==> config.mk <==
export PLATFORM = asap7
export DESIGN_NAME = tohost_monitor
export DESIGN_NICKNAME = d
export VERILOG_FILES = /design/src/rtl/tohost_monitor.sv
export SDC_FILE = /design/constraint.sdc
export NUM_CORES = 1
export LEC_CHECK = 0
export CORE_ASPECT_RATIO = 0.75
export CORE_UTILIZATION = 40
export CORNER = BC
export CTS_BUF_LIST = BUFx4_ASAP7_75t_R BUFx8_ASAP7_75t_R
export DETAILED_ROUTE_END_ITERATION = 10
export DONT_BUFFER_PORTS = 1
export GPL_TIMING_DRIVEN = 0
export PLACE_DENSITY = 0.67
export SYNTH_ARGS = -nofsm -noshare
export SYNTH_HDL_FRONTEND = slang
export SYNTH_SLANG_ARGS = --single-unit
export TNS_END_PERCENT = 100
==> constraint.sdc <==
# times in ps, capacitances in fF
create_clock -name clk -period 273 [get_ports clk]
set_clock_uncertainty 5 [all_clocks]
set_input_delay 27.3 -clock clk [delete_from_list [all_inputs] [get_ports clk]]
set_output_delay 27.3 -clock clk [all_outputs]
set_load 10 [all_outputs]
==> src/rtl/tohost_monitor.sv <==
// End-of-test monitor for tohost CSR writes from NUM_CH channels.
// It captures per-channel completion codes, enforces a run timeout and holds a sticky verdict.
module tohost_monitor #(
    parameter int NUM_CH         = 1,
    parameter int DATA_WIDTH     = 32,
    parameter int TIMEOUT_CYCLES = 10000,
    parameter int CNT_WIDTH      = 32,
    parameter bit STOP_ON_FAIL   = 1'b0,
    localparam int FCH_W         = (NUM_CH > 1) ? $clog2(NUM_CH) : 1
) (
    input  logic                         clk,
    input  logic                         rst,
    input  logic                         start,
    input  logic [NUM_CH-1:0]            ch_mask,
    input  logic [NUM_CH-1:0]            csr_we,
    input  logic [NUM_CH*DATA_WIDTH-1:0] csr_wdata,
    output logic                         busy,
    output logic                         done,
    output logic                         pass,
    output logic                         timed_out,
    output logic [NUM_CH-1:0]            ch_done,
    output logic [FCH_W-1:0]             fail_ch,
    output logic [DATA_WIDTH-2:0]        fail_code,
    output logic [CNT_WIDTH-1:0]         cycles
);

    typedef enum logic [1:0] {S_IDLE, S_RUN, S_DONE, S_TIMEOUT} state_t;

    localparam logic [CNT_WIDTH-1:0] LAST_CNT = CNT_WIDTH'(TIMEOUT_CYCLES - 1);

    state_t                r_state;
    logic [NUM_CH-1:0]     r_mask;
    logic [NUM_CH-1:0]     r_ch_done;
    logic                  r_fail_valid;
    logic [FCH_W-1:0]      r_fail_ch;
    logic [DATA_WIDTH-2:0] r_fail_code;
    logic [CNT_WIDTH-1:0]  r_cycles;
    logic                  r_busy;
    logic                  r_done;
    logic                  r_pass;
    logic                  r_timed_out;

    logic [NUM_CH-1:0]     w_cmpl;
    logic                  w_new_fail;
    logic [FCH_W-1:0]      w_new_ch;
    logic [DATA_WIDTH-2:0] w_new_code;
    logic [NUM_CH-1:0]     w_ch_done_nxt;
    logic                  w_fail_valid_nxt;
    logic                  w_take_fail;
    logic                  w_finish;

    // Scan high-to-low so the lowest failing channel completing this cycle wins.
    always_comb begin
        // NOTE: every combinational output gets a default first so no latch is inferred.
        w_cmpl     = '0;
        w_new_fail = 1'b0;
        w_new_ch   = '0;
        w_new_code = '0;
        for (int i = NUM_CH - 1; i >= 0; i--) begin
            w_cmpl[i] = (r_state == S_RUN) && csr_we[i] && csr_wdata[i*DATA_WIDTH]
                        && r_mask[i] && !r_ch_done[i];
            if (w_cmpl[i] && (csr_wdata[i*DATA_WIDTH+1 +: DATA_WIDTH-1] != '0)) begin
                w_new_fail = 1'b1;
                w_new_ch   = FCH_W'(i);
                w_new_code = csr_wdata[i*DATA_WIDTH+1 +: DATA_WIDTH-1];
            end
        end
    end

    assign w_ch_done_nxt    = r_ch_done | w_cmpl;
    assign w_fail_valid_nxt = r_fail_valid | w_new_fail;
    assign w_take_fail      = w_new_fail && (!r_fail_valid || (w_new_ch < r_fail_ch));
    assign w_finish         = (&(w_ch_done_nxt | ~r_mask)) || (STOP_ON_FAIL && w_new_fail);

    always_ff @(posedge clk or posedge rst) begin
        if (rst) begin
            r_state      <= S_IDLE;
            r_mask       <= '0;
            r_ch_done    <= '0;
            r_fail_valid <= 1'b0;
            r_fail_ch    <= '0;
            r_fail_code  <= '0;
            r_cycles     <= '0;
            r_busy       <= 1'b0;
            r_done       <= 1'b0;
            r_pass       <= 1'b0;
            r_timed_out  <= 1'b0;
        end else begin
            case (r_state)
                S_RUN: begin
                    r_cycles     <= r_cycles + CNT_WIDTH'(1);
                    r_ch_done    <= w_ch_done_nxt;
                    r_fail_valid <= w_fail_valid_nxt;
                    if (w_take_fail) begin
                        r_fail_ch   <= w_new_ch;
                        r_fail_code <= w_new_code;
                    end
                    // A completion on the last allowed cycle beats the timeout.
                    if (w_finish) begin
                        r_state <= S_DONE;
                        r_busy  <= 1'b0;
                        r_done  <= 1'b1;
                        r_pass  <= !w_fail_valid_nxt;
                    end else if (r_cycles == LAST_CNT) begin
                        r_state     <= S_TIMEOUT;
                        r_busy      <= 1'b0;
                        r_timed_out <= 1'b1;
                    end
                end
                default: begin
                    if (start) begin
                        r_state      <= S_RUN;
                        r_mask       <= ch_mask;
                        r_ch_done    <= '0;
                        r_fail_valid <= 1'b0;
                        r_fail_ch    <= '0;
                        r_fail_code  <= '0;
                        r_cycles     <= '0;
                        r_busy       <= 1'b1;
                        r_done       <= 1'b0;
                        r_pass       <= 1'b0;
                        r_timed_out  <= 1'b0;
                    end
                end
            endcase
        end
    end

    assign busy      = r_busy;
    assign done      = r_done;
    assign pass      = r_pass;
    assign timed_out = r_timed_out;
    assign ch_done   = r_ch_done;
    assign fail_ch   = r_fail_ch;
    assign fail_code = r_fail_code;
    assign cycles    = r_cycles;

endmodule

==> asap7_excerpts/config.mk <==
# Some lines of asap7/config.mk
# A value set with ?= is a default, which the design's own settings replace.
export DONT_USE_CELLS          = *x1p*_ASAP7* *xp*_ASAP7*
export DONT_USE_CELLS          += SDF* ICG*
export PLACE_DENSITY ?= 0.60
export MIN_ROUTING_LAYER       ?= M2
export MIN_CLK_ROUTING_LAYER   ?= M4
export MAX_ROUTING_LAYER       ?= M7
==> asap7_excerpts/tech.lef <==
# Some lines of asap7/lef/asap7_tech_1x_201209.lef
LAYER M2
  TYPE ROUTING ;
  DIRECTION HORIZONTAL ;
  WIDTH 0.018 ;
  PITCH 0.045 0.036 ;
END M2
LAYER M3
  TYPE ROUTING ;
  DIRECTION VERTICAL ;
  PITCH 0.036 ;
  WIDTH 0.018 ;
END M3
LAYER M4
  TYPE ROUTING ;
  DIRECTION HORIZONTAL ;
  PITCH 0.048 ;
  WIDTH 0.024 ;
END M4
LAYER M5
  TYPE ROUTING ;
  DIRECTION VERTICAL ;
  PITCH 0.048 ;
  WIDTH 0.024 ;
END M5
LAYER M6
  TYPE ROUTING ;
  DIRECTION HORIZONTAL ;
  PITCH 0.064 ;
  WIDTH 0.032 ;
END M6
LAYER M7
  TYPE ROUTING ;
  DIRECTION VERTICAL ;
  PITCH 0.064 ;
  WIDTH 0.032 ;
  TYPE ROUTING ;
  DIRECTION VERTICAL ;
END M7
# Some lines of asap7/lef/asap7sc7p5t_28_R_1x_220121a.lef
SITE asap7sc7p5t
  CLASS CORE ;
  SIZE 0.054 BY 0.270 ;
END asap7sc7p5t
==> asap7_excerpts/setRC.tcl <==
# Some lines of asap7/setRC.tcl
# Resistance in kohm and capacitance in fF, per um of wire. Final timing uses extracted values instead.
set_layer_rc -layer M2 -resistance 4.62311E-02 -capacitance 1.84542E-01
set_layer_rc -layer M3 -resistance 3.63251E-02 -capacitance 1.53955E-01
set_layer_rc -layer M4 -resistance 2.03083E-02 -capacitance 1.89434E-01
set_layer_rc -layer M5 -resistance 1.93005E-02 -capacitance 1.71593E-01
set_layer_rc -layer M6 -resistance 1.18619E-02 -capacitance 1.76146E-01
set_layer_rc -layer M7 -resistance 1.25311E-02 -capacitance 1.47030E-01
set_wire_rc -signal -resistance 3.23151E-02 -capacitance 1.73323E-01
set_wire_rc -clock -resistance 5.13971E-02 -capacitance 1.44549E-01
==> asap7_excerpts/cells.lib <==
/* An excerpt, not the whole library; the values are those that the flow read. Cells: for some kinds
   of gate, the type with the most total area after synthesis (run 1). Some cells of the worst setup
   path after synthesis (run 1) are included. Some of that path's arcs have their delay table, in
   full. Units and nominal conditions, the same in each file, are given once. Other cells,
   attributes and tables are omitted. */
/* asap7/lib/NLDM/asap7sc7p5t_AO_RVT_FF_nldm_211120.lib.gz */
library (asap7sc7p5t_AO_RVT_FF_nldm_211120) {
  delay_model : table_lookup;
  capacitive_load_unit (1,ff);
  leakage_power_unit : "1pW";
  time_unit : "1ps";
  voltage_unit : "1V";
  nom_temperature : 0;
  nom_voltage : 0.77;
  operating_conditions (PVT_0P77V_0C) {
    process : 1;
    temperature : 0;
    voltage : 0.77;
  }
  cell (AO32x1_ASAP7_75t_R) {
    area : 0.11664;
    leakage_power () {
      value : 81.0493;
    }
    pin (Y) {
      direction : output;
      function : "(A1 * A2 * A3) + (B1 * B2)";
    }
    pin (A1) {
      direction : input;
      capacitance : 0.555933;
    }
    pin (A2) {
      direction : input;
      capacitance : 0.469737;
    }
    pin (A3) {
      direction : input;
      capacitance : 0.517448;
    }
    pin (B1) {
      direction : input;
      capacitance : 0.485909;
    }
    pin (B2) {
      direction : input;
      capacitance : 0.443089;
    }
  }
}
/* asap7/lib/NLDM/asap7sc7p5t_INVBUF_RVT_FF_nldm_220122.lib.gz */
library (asap7sc7p5t_INVBUF_RVT_FF_nldm_211120) {
  lu_table_template (delay_template_7x7_x1) {
    variable_1 : input_net_transition;
    variable_2 : total_output_net_capacitance;
  }
  cell (BUFx6f_ASAP7_75t_R) {
    area : 0.1458;
    pin (Y) {
      direction : output;
      function : "A";
      timing () {
        related_pin : "A";
        timing_sense : positive_unate;
        timing_type : combinational;
        cell_fall (delay_template_7x7_x1) {
          index_1 ("5, 10, 20, 40, 80, 160, 320");
          index_2 ("2.88, 5.76, 11.52, 23.04, 46.08, 92.16, 184.32");
          values ( \
            "11.6621, 13.293, 16.0337, 20.8956, 30.1405, 48.369, 84.7359", \
            "13.3651, 14.9841, 17.745, 22.5971, 31.841, 50.0699, 86.4332", \
            "16.4406, 18.0847, 20.795, 25.6444, 34.9128, 53.1437, 89.5148", \
            "20.8547, 22.59, 25.426, 30.38, 39.6808, 57.9089, 94.2168", \
            "27.0463, 28.9333, 31.9833, 37.1106, 46.4456, 64.7215, 101.006", \
            "35.7222, 37.8226, 41.1084, 46.4533, 55.8543, 74.0139, 110.301", \
            "48.2373, 50.5824, 54.2681, 60.1279, 69.7688, 87.9994, 124.265" \
          );
        }
      }
    }
    pin (A) {
      direction : input;
      capacitance : 1.33316;
    }
  }
  cell (INVx1_ASAP7_75t_R) {
    area : 0.04374;
    leakage_power () {
      value : 32.6162;
    }
    pin (Y) {
      direction : output;
      function : "!A";
    }
    pin (A) {
      direction : input;
      capacitance : 0.683716;
    }
  }
}
/* asap7/lib/NLDM/asap7sc7p5t_SEQ_RVT_FF_nldm_220123.lib */
library (asap7sc7p5t_SEQ_RVT_FF_nldm_220123) {
  lu_table_template (delay_template_7x7) {
    variable_1 : input_net_transition;
    variable_2 : total_output_net_capacitance;
  }
  cell (DFFASRHQNx1_ASAP7_75t_R) {
    area : 0.37908;
    leakage_power () {
      value : 190.671;
    }
    pin (QN) {
      direction : output;
      function : "IQN";
      timing () {
        related_pin : "CLK";
        timing_sense : non_unate;
        timing_type : rising_edge;
        cell_fall (delay_template_7x7) {
          index_1 ("5, 10, 20, 40, 80, 160, 320");
          index_2 ("0.72, 1.44, 2.88, 5.76, 11.52, 23.04, 46.08");
          values ( \
            "36.5224, 40.4407, 46.7566, 56.3899, 71.9257, 99.6584, 153.253", \
            "38.0546, 41.9779, 48.2945, 57.9249, 73.4601, 101.169, 154.744", \
            "40.8568, 44.7739, 51.0991, 60.73, 76.2625, 103.966, 157.508", \
            "45.0069, 48.9207, 55.2367, 64.8754, 80.4174, 108.155, 161.747", \
            "50.5199, 54.4289, 60.7485, 70.3828, 85.9414, 113.695, 167.257", \
            "57.7569, 61.6462, 67.9493, 77.5765, 93.1119, 120.851, 174.49", \
            "66.8251, 70.6945, 76.9778, 86.5942, 102.135, 129.85, 183.41" \
          );
        }
      }
    }
    pin (CLK) {
      direction : input;
      capacitance : 0.503152;
    }
    pin (D) {
      direction : input;
      capacitance : 0.623429;
    }
    pin (RESETN) {
      direction : input;
      capacitance : 0.802909;
    }
    pin (SETN) {
      direction : input;
      capacitance : 1.16446;
    }
    ff (IQN,IQNN) {
      clear : "!SETN";
      clocked_on : "CLK";
      next_state : "!D";
      preset : "!RESETN";
    }
  }
}
# --- Yosys cells after proc, flatten, opt, wreduce, memory -nomap -nowiden ---
# Index checks and enable logic that the tools add are counted.
totals:
  inputBits: 37
  out_inout_bits: 69
  register_bits: 73
  word_cells: 69
op_classes:
  n_lt_le_gt_ge: 1
  n_mux: 27
  eq_ne: 7
  addsub: 1
  bitwise: 5
  n_reduce_logical: 17
op_table:
  columns: ["op", "n"]
  rows:
  - ["two-way mux 31 bit", 4]
  - ["two-way mux 32 bit", 2]
  - ["adder 32 x 1 -> 32 bit (second input constant)", 1]
  - ["equality test 32 x 14 -> 1 bit (second input constant)", 1]
  - ["nonzero test 31 bit", 1]
  - ["two-way mux 1 bit", 17]
  - ["two-way mux 2 bit", 4]
  - ["AND reduction 2 bit", 4]
  - ["logical AND 1 bit", 6]
  - ["!= test 2 bit (second input constant)", 3]
  - ["zero test 1 bit", 3]
  - ["!= test 3 x 2 -> 1 bit (second input constant)", 1]
  - ["bitwise OR 1 bit", 3]
  - ["AND reduction 3 bit", 1]
  - ["equality test 2 x 1 -> 1 bit (second input constant)", 1]
  - ["!= test 2 x 1 -> 1 bit (second input constant)", 1]
  - ["inverter 1 bit", 2]
  - ["nonzero test 2 bit", 1]
  - ["logical OR 1 bit", 1]
  - ["< comparator 1 bit (first input constant)", 1]

# --- Logic depth before layout (Yosys ltp) ---
# Gate-level depths: netlist (run 1).
logic_depth:
  word_depth: 11
  ltp_mapped: 7
  mapped_depth_nobuf: 5

# --- Least setup slack after synthesis (run 1) ---
# Ideal clock, no wire load.
synth_path:
  kind: "register -> register"
  from: "register r_cycles[9] (netlist: cycles[9])"
  to: "register r_cycles[24] (netlist: cycles[24])"
  path_slack_ps: 34.9
  synth_period_minus_slack_ps: 238.1
  setup_ps: 5.3
  arrival_ps: 227.7
  stages_incl_launch_ff: 7
  path_buffers: 1
  required_time_ps: 262.7
  cell_sequence: "DFFASRHQNx1 -> OR4x1 -> OR5x1 -> OR5x1 -> BUFx6f -> OA211x2 -> AO21x2"
synth_between:
  elab_chain_len: 2
synth_rtl:
  columns: ["item", "line_no", "rtl"]
  rows:
  - ["start, declared", "37", "logic [CNT_WIDTH-1:0] r_cycles;"]
  - ["start signal, assigned", "91", "r_cycles <= r_cycles + CNT_WIDTH'(1);"]
  - ["adder 32 x 1 -> 32 bit", "91", null]
  - ["two-way mux 32 bit", "89", "case (r_state)"]
# Every way passes these cells.
# A chain may end at the register's enable or synchronous reset.

# --- Worst setup path after layout (run 1) ---
layout_path:
  from: "register r_cycles[9] (netlist: cycles[9])"
  to: "register r_cycles[22] (netlist: cycles[22])"
# The elaborated chain is that of the path after synthesis.

# --- The excerpt's cells in the synthesized netlist (run 1) ---
synth_cell_usage:
  columns: ["cell_type", "n", "total_area_um2"]
  rows:
  - ["DFFASRHQNx1", 72, 27.294]
  - ["AO32x1", 32, 3.732]
  - ["INVx1", 81, 3.543]
  - ["BUFx6f", 2, 0.292]
  - ["types not in the excerpt (22)", 195, 18.385]
  - ["all cells", 382, 53.246]

# --- Cell delays on the worst setup path before layout (run 1) ---
# Ideal clock, no wire load.
synth_path_start:
  kind: "register -> register"
  launch_clock_arrival_ps: 0.0
synth_arcs:
  columns: ["cell_type", "arc", "edges", "input_transition_ps", "load_fF", "arc_delay_ps", "t_out_ps"]
  rows:
  - ["DFFASRHQNx1", "CLK to QN", "rise to fall", 0.0, 5.10, 52.6, 52.6]
  - ["OR4x1", "B to Y", "fall to fall", 37.3, 2.88, 37.9, 90.5]
  - ["OR5x1", "E to Y", "fall to fall", 21.2, 1.72, 38.1, 128.7]
  - ["OR5x1", "D to Y", "fall to fall", 17.0, 2.41, 39.8, 168.4]
  - ["BUFx6f", "A to Y", "fall to fall", 20.4, 8.47, 19.4, 187.9]
  - ["OA211x2", "A1 to Y", "fall to fall", 10.9, 0.64, 22.0, 209.9]
  - ["AO21x2", "B to Y", "fall to fall", 9.9, 0.62, 17.9, 227.7]
synth_capture:
  arrival_ps: 227.7
  required_time_ps: 262.7
  path_slack_ps: 34.9

==> run_results.csv, run 1 <==
group,metric,value,unit
setup_path,r2r_cells,6,
pwr,irDropWorstVdd,0.00482,V
floorplanning,die-area,184,sq um
clocking,postCtsSetupBuffers,0,
cells_and_area,largest_reg_flops,32,
yosys,ys_ff_latch,72,
detailed_routing,routed_wl,1.29,mm
pwr,p_leak,0.0315,uW
global_route,grt_pass1_vias,3902,
yosys,synth.avg_cell_area,0.139,sq um
detailed_routing,drtPass1Iterations,4,
floorplanning,core,129,sq um
pwr,seqPwrFrac,33.3,%
floorplanning,dieWidth,15.3,microns
placement,dp_slack,22.7,ps
timing,final.setup.tns,0,ps
global_route,grt-ovfl-total,0,
detailed_routing,detail_route.wl_per_cell,2.08,microns
timing,relSlewSlack,61.8,%
placement,hpwlAfterDp,928,microns
clocking,cts_made_buffers,9,
setup_path,crit_chain,"OR4x1 -> OR5x1 -> OR5x1 -> BUFx6f -> OA211x2 -> AO21x2",
yosys,ys_types,26,
setup_path,critical-path-max-stage-delay,59,ps
yosys,yosysWarnings,1,
clocking,clock_path_buffers,2,
setup_path,crit_path_frequent_cell,"OR5x1",
detailed_routing,drt_iter0_markers,93,
setup_path,critical-path-top-delay-family,"simple AND/OR/NAND/NOR gates",
cells_and_area,num_antenna_cells,0,
job,maxCapViolCount,0,
status,status,"finished, final reports clean",
placement,port_buffers,0,
floorplanning,row_count,36,
cells_and_area,nets,580,
timing,max_slew.worst_pin.slew,122,ps
detailed_routing,routed-via-count,4342,
pwr,swShare,45.0,%
setup_path,arrival,292,ps
clocking,cts_tree,"done",
pwr,power_frac_comb,43.7,%
setup_path,crit_slowest_cell,"DFFASRHQNx1",
floorplanning,die_h,12.0,microns
yosys,syn_area,53.2,sq um
setup_path,endpoint_kind,"register",
setup_path,crit_path_max_fanout,10,
clocking,clock_sinks,72,
placement,place_congestion,0.553,
pwr,fin_total_pwr,1170,uW
min_path,min_path_cells,3,
setup_path,crit_cells,6,
clocking,cts.htree.levels,3,
timing,period_minus_slack,254,ps
floorplanning,ioPinCount,106,
setup_path,crit_type,"reg2reg",
timing,period_share,93.1,%
clocking,clk_pin_slew,16,ps
detailed_routing,routed_via_density,7.03,
global_route,grt_usage,8.48,%
timing,drv_slew,0,
floorplanning,start_util,41.2,%
min_path,hp-class,"in2reg",
setup_path,crit_buf_inv,1,
cells_and_area,drive_gt1_share,29.1,%
timing,fin_ws,18.7,ps
yosys,synthCells,382,
pwr,netSwitchingPower,529,uW
pwr,p_clk_share,23.0,%
pwr,power.density,17800,nW/um^2
setup_path,cp-start-kind,"register",
pwr,intPower,646,uW
timing,clock.fmax,3930,MHz
setup_path,cp.required,310,ps
timing,hold_viol_final,0,
global_route,grt_pass1_wl,2.00,mm
clocking,clk_latency,46,ps
detailed_routing,postRouteAntennaNets,0,
global_route,grt_max_degree,40,
clocking,clock-root-buffer,"BUFx4",
cells_and_area,area_delta_synth_final,24.2,%
timing,setup_viol,0,
yosys,yosysSeqAreaShare,51.3,%
timing,rsz0062_at_grt,"no",
detailed_routing,remaining_drc_errors,0,
cell usage after synthesis (all sizes together):
cell | count | area [sq um]
AND2 | 7 | 0.612
AND3 | 17 | 1.49
AND4 | 6 | 0.612
AND5 | 3 | 0.350
AO21 | 31 | 2.74
AO32 | 32 | 3.73
AOI21 | 3 | 0.350
BUF | 21 | 1.68
DFFASRHQN | 72 | 27.3
INV | 81 | 3.54
NAND2 | 2 | 0.175
NAND3 | 1 | 0.160
NOR2 | 21 | 1.84
NOR3 | 1 | 0.160
OA21 | 6 | 0.612
OA211 | 14 | 1.63
OAI21 | 4 | 0.467
OAI22 | 1 | 0.146
OR2 | 15 | 1.31
OR3 | 12 | 1.05
OR4 | 20 | 2.04
OR5 | 10 | 1.17
TIEHI | 1 | 0.0437
TIELO | 1 | 0.0437
power groups by stage:
stage | combinational (uW) | sequential (uW) | clock (uW)
global route | 532 | 394 | 288
floorplan | 420 | 393 | 0
finish | 514 | 391 | 270
detailed placement | 458 | 397 | 0
CTS | 510 | 390 | 276
global placement | 453 | 398 | 0
logic make-up after synthesis:
logic type             count (synthesis)  synth area share [%]
buffers and inverters                102                  9.80
DFF                                   72                  51.3
other                                  2                 0.164
and+or+nand+nor                      115                  20.6
AOI/OAI and AO/OA                     91                  18.2
area by class of cell:
class	instances	area, sq um
tap	72	2.10
fill	694	63.0
inverter	81	3.56
buffer	21	1.68
timing repair buffer	79	6.01
tie	73	3.19
sequential	72	27.3
clock buffer	14	1.65
multi-input combinational	206	20.6
routing by layer:
layer / wire length, microns / share of wire [%] / global-route usage [%] / vias to the layer above
M1: - / - / - / 1584
M2: 466 / 36 / 20.0 / 2293
M3: 579 / 45 / 15.6 / 367
M4: 157 / 12 / 3.20 / 98
M5: 83 / 6.5 / 3.17 / 0
M6: 0 / 0 / 0 / 0
M7: 0 / 0 / 0 / -
final timing paths:
| path | from | end | slack [ps] |
|---|---|---|---|
| setup reg to reg | cycles[9] | cycles[22] | 19 |
| max in group asynchronous | rst | done | 186 |
| hold / removal | ch_mask | r_mask | 2 |
| min in group asynchronous | rst | fail_code[22] | 10 |
| setup / recovery | cycles[9] | cycles[22] | 19 |
| hold reg to reg | timed_out | timed_out | 34 |
per-stage QoR:
| step | std cells | util [%] | cell area (sq um) | hold WS (ps) |
|---|---|---|---|---|
| after floorplan | 453 | - | 56.4 | 26.8 |
| after global placement | 525 | 45.3 | 58.5 | 27.1 |
| after detailed placement | 526 | 45.5 | 58.8 | 27.2 |
| after CTS | 609 | 50.7 | 65.5 | 0.0583 |
| after global routing | 618 | 51.2 | 66.1 | 0.0988 |
| final | 618 | 51.2 | 66.1 | 1.91 |
tightest hold or removal path: cells and delay by family:
family	cells	cell delay (ps)
AND/OR/NAND/NOR	1	15
AO/OA/AOI/OAI	1	11
buffers and inverters	1	11
layout by cell type, fill, tap and decap left out:
master,count
AND2x2,7
AND3x1,17
AND4x1,6
AND5x1,3
AO21x1,29
AO21x2,2
AO32x1,32
AOI21x1,3
BUFx16f,1
BUFx2,97
BUFx4,11
BUFx6f,2
BUFx8,3
DFFASRHQNx1,72
INVx1,80
INVx2,1
NAND2x1,2
NAND3x1,1
NOR2x1,21
NOR3x1,1
OA211x2,14
OA21x2,6
OAI21x1,4
OAI22x1,1
OR2x2,15
OR3x1,12
OR4x1,20
OR5x1,10
TIEHIx1,72
TIELOx1,1
repair_timing:
item | 4_1_cts | 5_1_grt
hold endpoints to repair | 65 | 12
gates resized for setup | 0 | 0
hold buffers | 69 | 9
Power figures use the tool's default switching activity.
==> run 2: changes to the inputs <==
--- a/config.mk
+++ b/config.mk
@@ -5,14 +5,15 @@
 export SDC_FILE = /design/constraint.sdc
 export NUM_CORES = 1
 export LEC_CHECK = 0
+export BUFFER_PORTS_ARGS = -buffer_cell BUFx2_ASAP7_75t_R
 export CORE_ASPECT_RATIO = 0.75
 export CORE_UTILIZATION = 40
 export CORNER = BC
 export CTS_BUF_LIST = BUFx4_ASAP7_75t_R BUFx8_ASAP7_75t_R
+export CTS_CLUSTER_DIAMETER = 8
 export DETAILED_ROUTE_END_ITERATION = 10
-export DONT_BUFFER_PORTS = 1
 export GPL_TIMING_DRIVEN = 0
-export PLACE_DENSITY = 0.67
+export PLACE_DENSITY = 0.75
 export SYNTH_ARGS = -nofsm -noshare
 export SYNTH_HDL_FRONTEND = slang
 export SYNTH_SLANG_ARGS = --single-unit
==> run 2 against run 1 <==
  * Maximum frequency shrank 1.1%
  * Largest cell class unchanged
  * Highest routed layer unchanged
  * Core utilization grew 4.4 points
  * Register-to-register slack lost 3 ps
  * Global-route usage grew 0.16 points
  * Die area is the same
  * Critical path type unchanged
  * Via count grew 9.1%
==> run_results.csv, run 2 (synthesis gave the netlist of run 1 again) <==
group,metric,value,unit
status,status,"finished, final reports clean",
detailed_routing,routed-via-count,4737,
floorplanning,die_h,12.0,microns
clocking,clock_sinks,72,
pwr,irDropWorstVdd,0.00435,V
detailed_routing,routed_via_density,6.79,
cells_and_area,layout_common_cells,"BUFx2 (175), INVx1 (80), DFFASRHQNx1 (72), TIEHIx1 (72), AO32x1 (32)",
detailed_routing,detail_route.wl_per_cell,1.91,microns
floorplanning,ioPinCount,106,
timing,final.setup.tns,0,ps
cells_and_area,num_antenna_cells,0,
cells_and_area,nets,658,
placement,hpwlAfterDp,970,microns
floorplanning,start_util,41.2,%
job,maxCapViolCount,0,
placement,place_congestion,0.569,
timing,relSlewSlack,61.5,%
setup_path,crit_type,"reg2reg",
setup_path,arrival,295,ps
cells_and_area,largest_reg_flops,32,
pwr,p_leak,0.0356,uW
pwr,p_clk_share,22.0,%
clocking,clock-root-buffer,"BUFx4",
setup_path,crit_path_frequent_cell,"OR5x1",
setup_path,endpoint_kind,"register",
timing,setup_viol,0,
clocking,clk_pin_slew,18,ps
global_route,grt_pass1_wl,2.05,mm
timing,max_slew.worst_pin.slew,123,ps
setup_path,crit_slowest_cell,"DFFASRHQNx1",
setup_path,crit_path_max_fanout,10,
setup_path,cp.required,311,ps
cells_and_area,drive_gt1_share,38.2,%
clocking,clk_latency,48,ps
floorplanning,dieWidth,15.3,microns
pwr,netSwitchingPower,559,uW
detailed_routing,postRouteAntennaNets,0,
floorplanning,core,129,sq um
global_route,grt_usage,8.64,%
detailed_routing,drtPass1Iterations,4,
pwr,power.density,16800,nW/um^2
clocking,cts.htree.levels,3,
global_route,grt_pass1_vias,4234,
setup_path,crit_chain,"OR4x1 -> OR5x1 -> OR5x1 -> BUFx6f -> OA211x2 -> AO21x2",
pwr,fin_total_pwr,1200,uW
pwr,intPower,645,uW
clocking,cts_tree,"done",
clocking,postCtsSetupBuffers,0,
cells_and_area,stdcell_count,698,
setup_path,critical-path-max-stage-delay,61,ps
placement,port_buffers,103,
global_route,grt_max_degree,39,
clocking,clock_path_buffers,2,
timing,clock.fmax,3890,MHz
timing,rsz0062_at_grt,"no",
detailed_routing,routed_wl,1.34,mm
pwr,seqPwrFrac,32.4,%
clocking,cts_made_buffers,9,
pwr,power_frac_comb,45.6,%
floorplanning,row_count,36,
detailed_routing,remaining_drc_errors,0,
setup_path,cp-start-kind,"register",
global_route,grt-ovfl-total,0,
detailed_routing,drt_iter0_markers,98,
timing,drv_slew,0,
min_path,hp-class,"in2reg",
clocking,cts.repair.resized,0,
timing,period_minus_slack,257,ps
cells_and_area,fillCellCount,661,
pwr,swShare,46.4,%
timing,hold_viol_final,0,
placement,placed_cells,629,
cells_and_area,final_common_cell,"BUFx2",
timing,period_share,94.1,%
floorplanning,die-area,184,sq um
cells_and_area,area_delta_synth_final,34.8,%
run 2: cell types whose count changed in the layout (fill, tap and decap cells not counted):
cell / before / now
INVx2: 1 / 2
INVx3: 0 / 3
BUFx2: 97 / 175
BUFx4: 11 / 9
BUFx8: 3 / 2
INVx4: 0 / 1
run 2: worst paths after layout:
kind / end / slack, ps / cells past startpoint / start
max in group asynchronous: done / 184 / 4 / rst
setup / recovery: cycles[22] / 16 / 6 / cycles[9]
hold / removal: fail_code[3] / 2 / 3 / csr_wdata[4]
hold reg to reg: timed_out / 34 / 1 / timed_out
min in group asynchronous: fail_code[2] / 13 / 3 / rst
setup reg to reg: cycles[22] / 16 / 6 / cycles[9]
run 2: final cells by class:
cell class | instances | area, sq um | area share (%)
Clock inverter | 5 | 0.365 | 0.508
Sequential cell | 72 | 27.3 | 38.0
Tap cell | 72 | 2.10 | 2.92
Buffer | 21 | 1.68 | 2.34
Clock buffer | 11 | 1.27 | 1.77
Tie cell | 73 | 3.19 | 4.45
Inverter | 81 | 3.56 | 4.96
Timing Repair Buffer | 157 | 11.7 | 16.3
Multi-Input combinational cell | 206 | 20.6 | 28.8
run 2: critical path, delay by kind of cell, from the launching register on:
| family | cells | cell delay, ps |
|---|---|---|
| compound gates | 2 | 41 |
| flops | 1 | 61 |
| simple gates | 3 | 124 |
| buf+inv | 1 | 21 |
run 2: metal layers:
metal	global-route usage [%]	wire [microns]	up-vias
M2	20.4	477	2542
M3	15.6	632	362
M1	-	-	1742
M7	0	0	-
M4	3.26	146	91
M6	0	0	0
M5	3.63	80	0
run 2: per-stage QoR:
| stage | cell area [sq um] | util [%] | hold WS [ps] | setup WS [ps] |
|---|---|---|---|---|
| 5_1_grt | 71.8 | 55.6 | -0.162 | 12.0 |
| 2_1_floorplan | 56.4 | - | 26.8 | 34.9 |
| 3_3_place_gp | 66.0 | 51.1 | 33.8 | 23.0 |
| 4_1_cts | 70.4 | 54.5 | 0.355 | 18.4 |
| 3_5_place_dp | 66.3 | 51.3 | 34.0 | 22.0 |
| 6_report | 71.8 | 55.6 | 2.11 | 16.0 |
run 2: power by group through the flow:
stage / logic [uW] / clock network [uW] / registers, uW
after CTS: 542 / 268 / 390
after detailed placement: 531 / 0 / 397
after global placement: 524 / 0 / 398
after floorplan: 420 / 0 / 393
final: 550 / 265 / 390
after global routing: 568 / 281 / 393
run 2: timing repair:
| item | in CTS | in global routing |
|---|---|---|
| hold buffers | 34 | 19 |
| endpoints found under the hold margin | 35 | 19 |
| setup endpoints to repair | 0 | 0 |
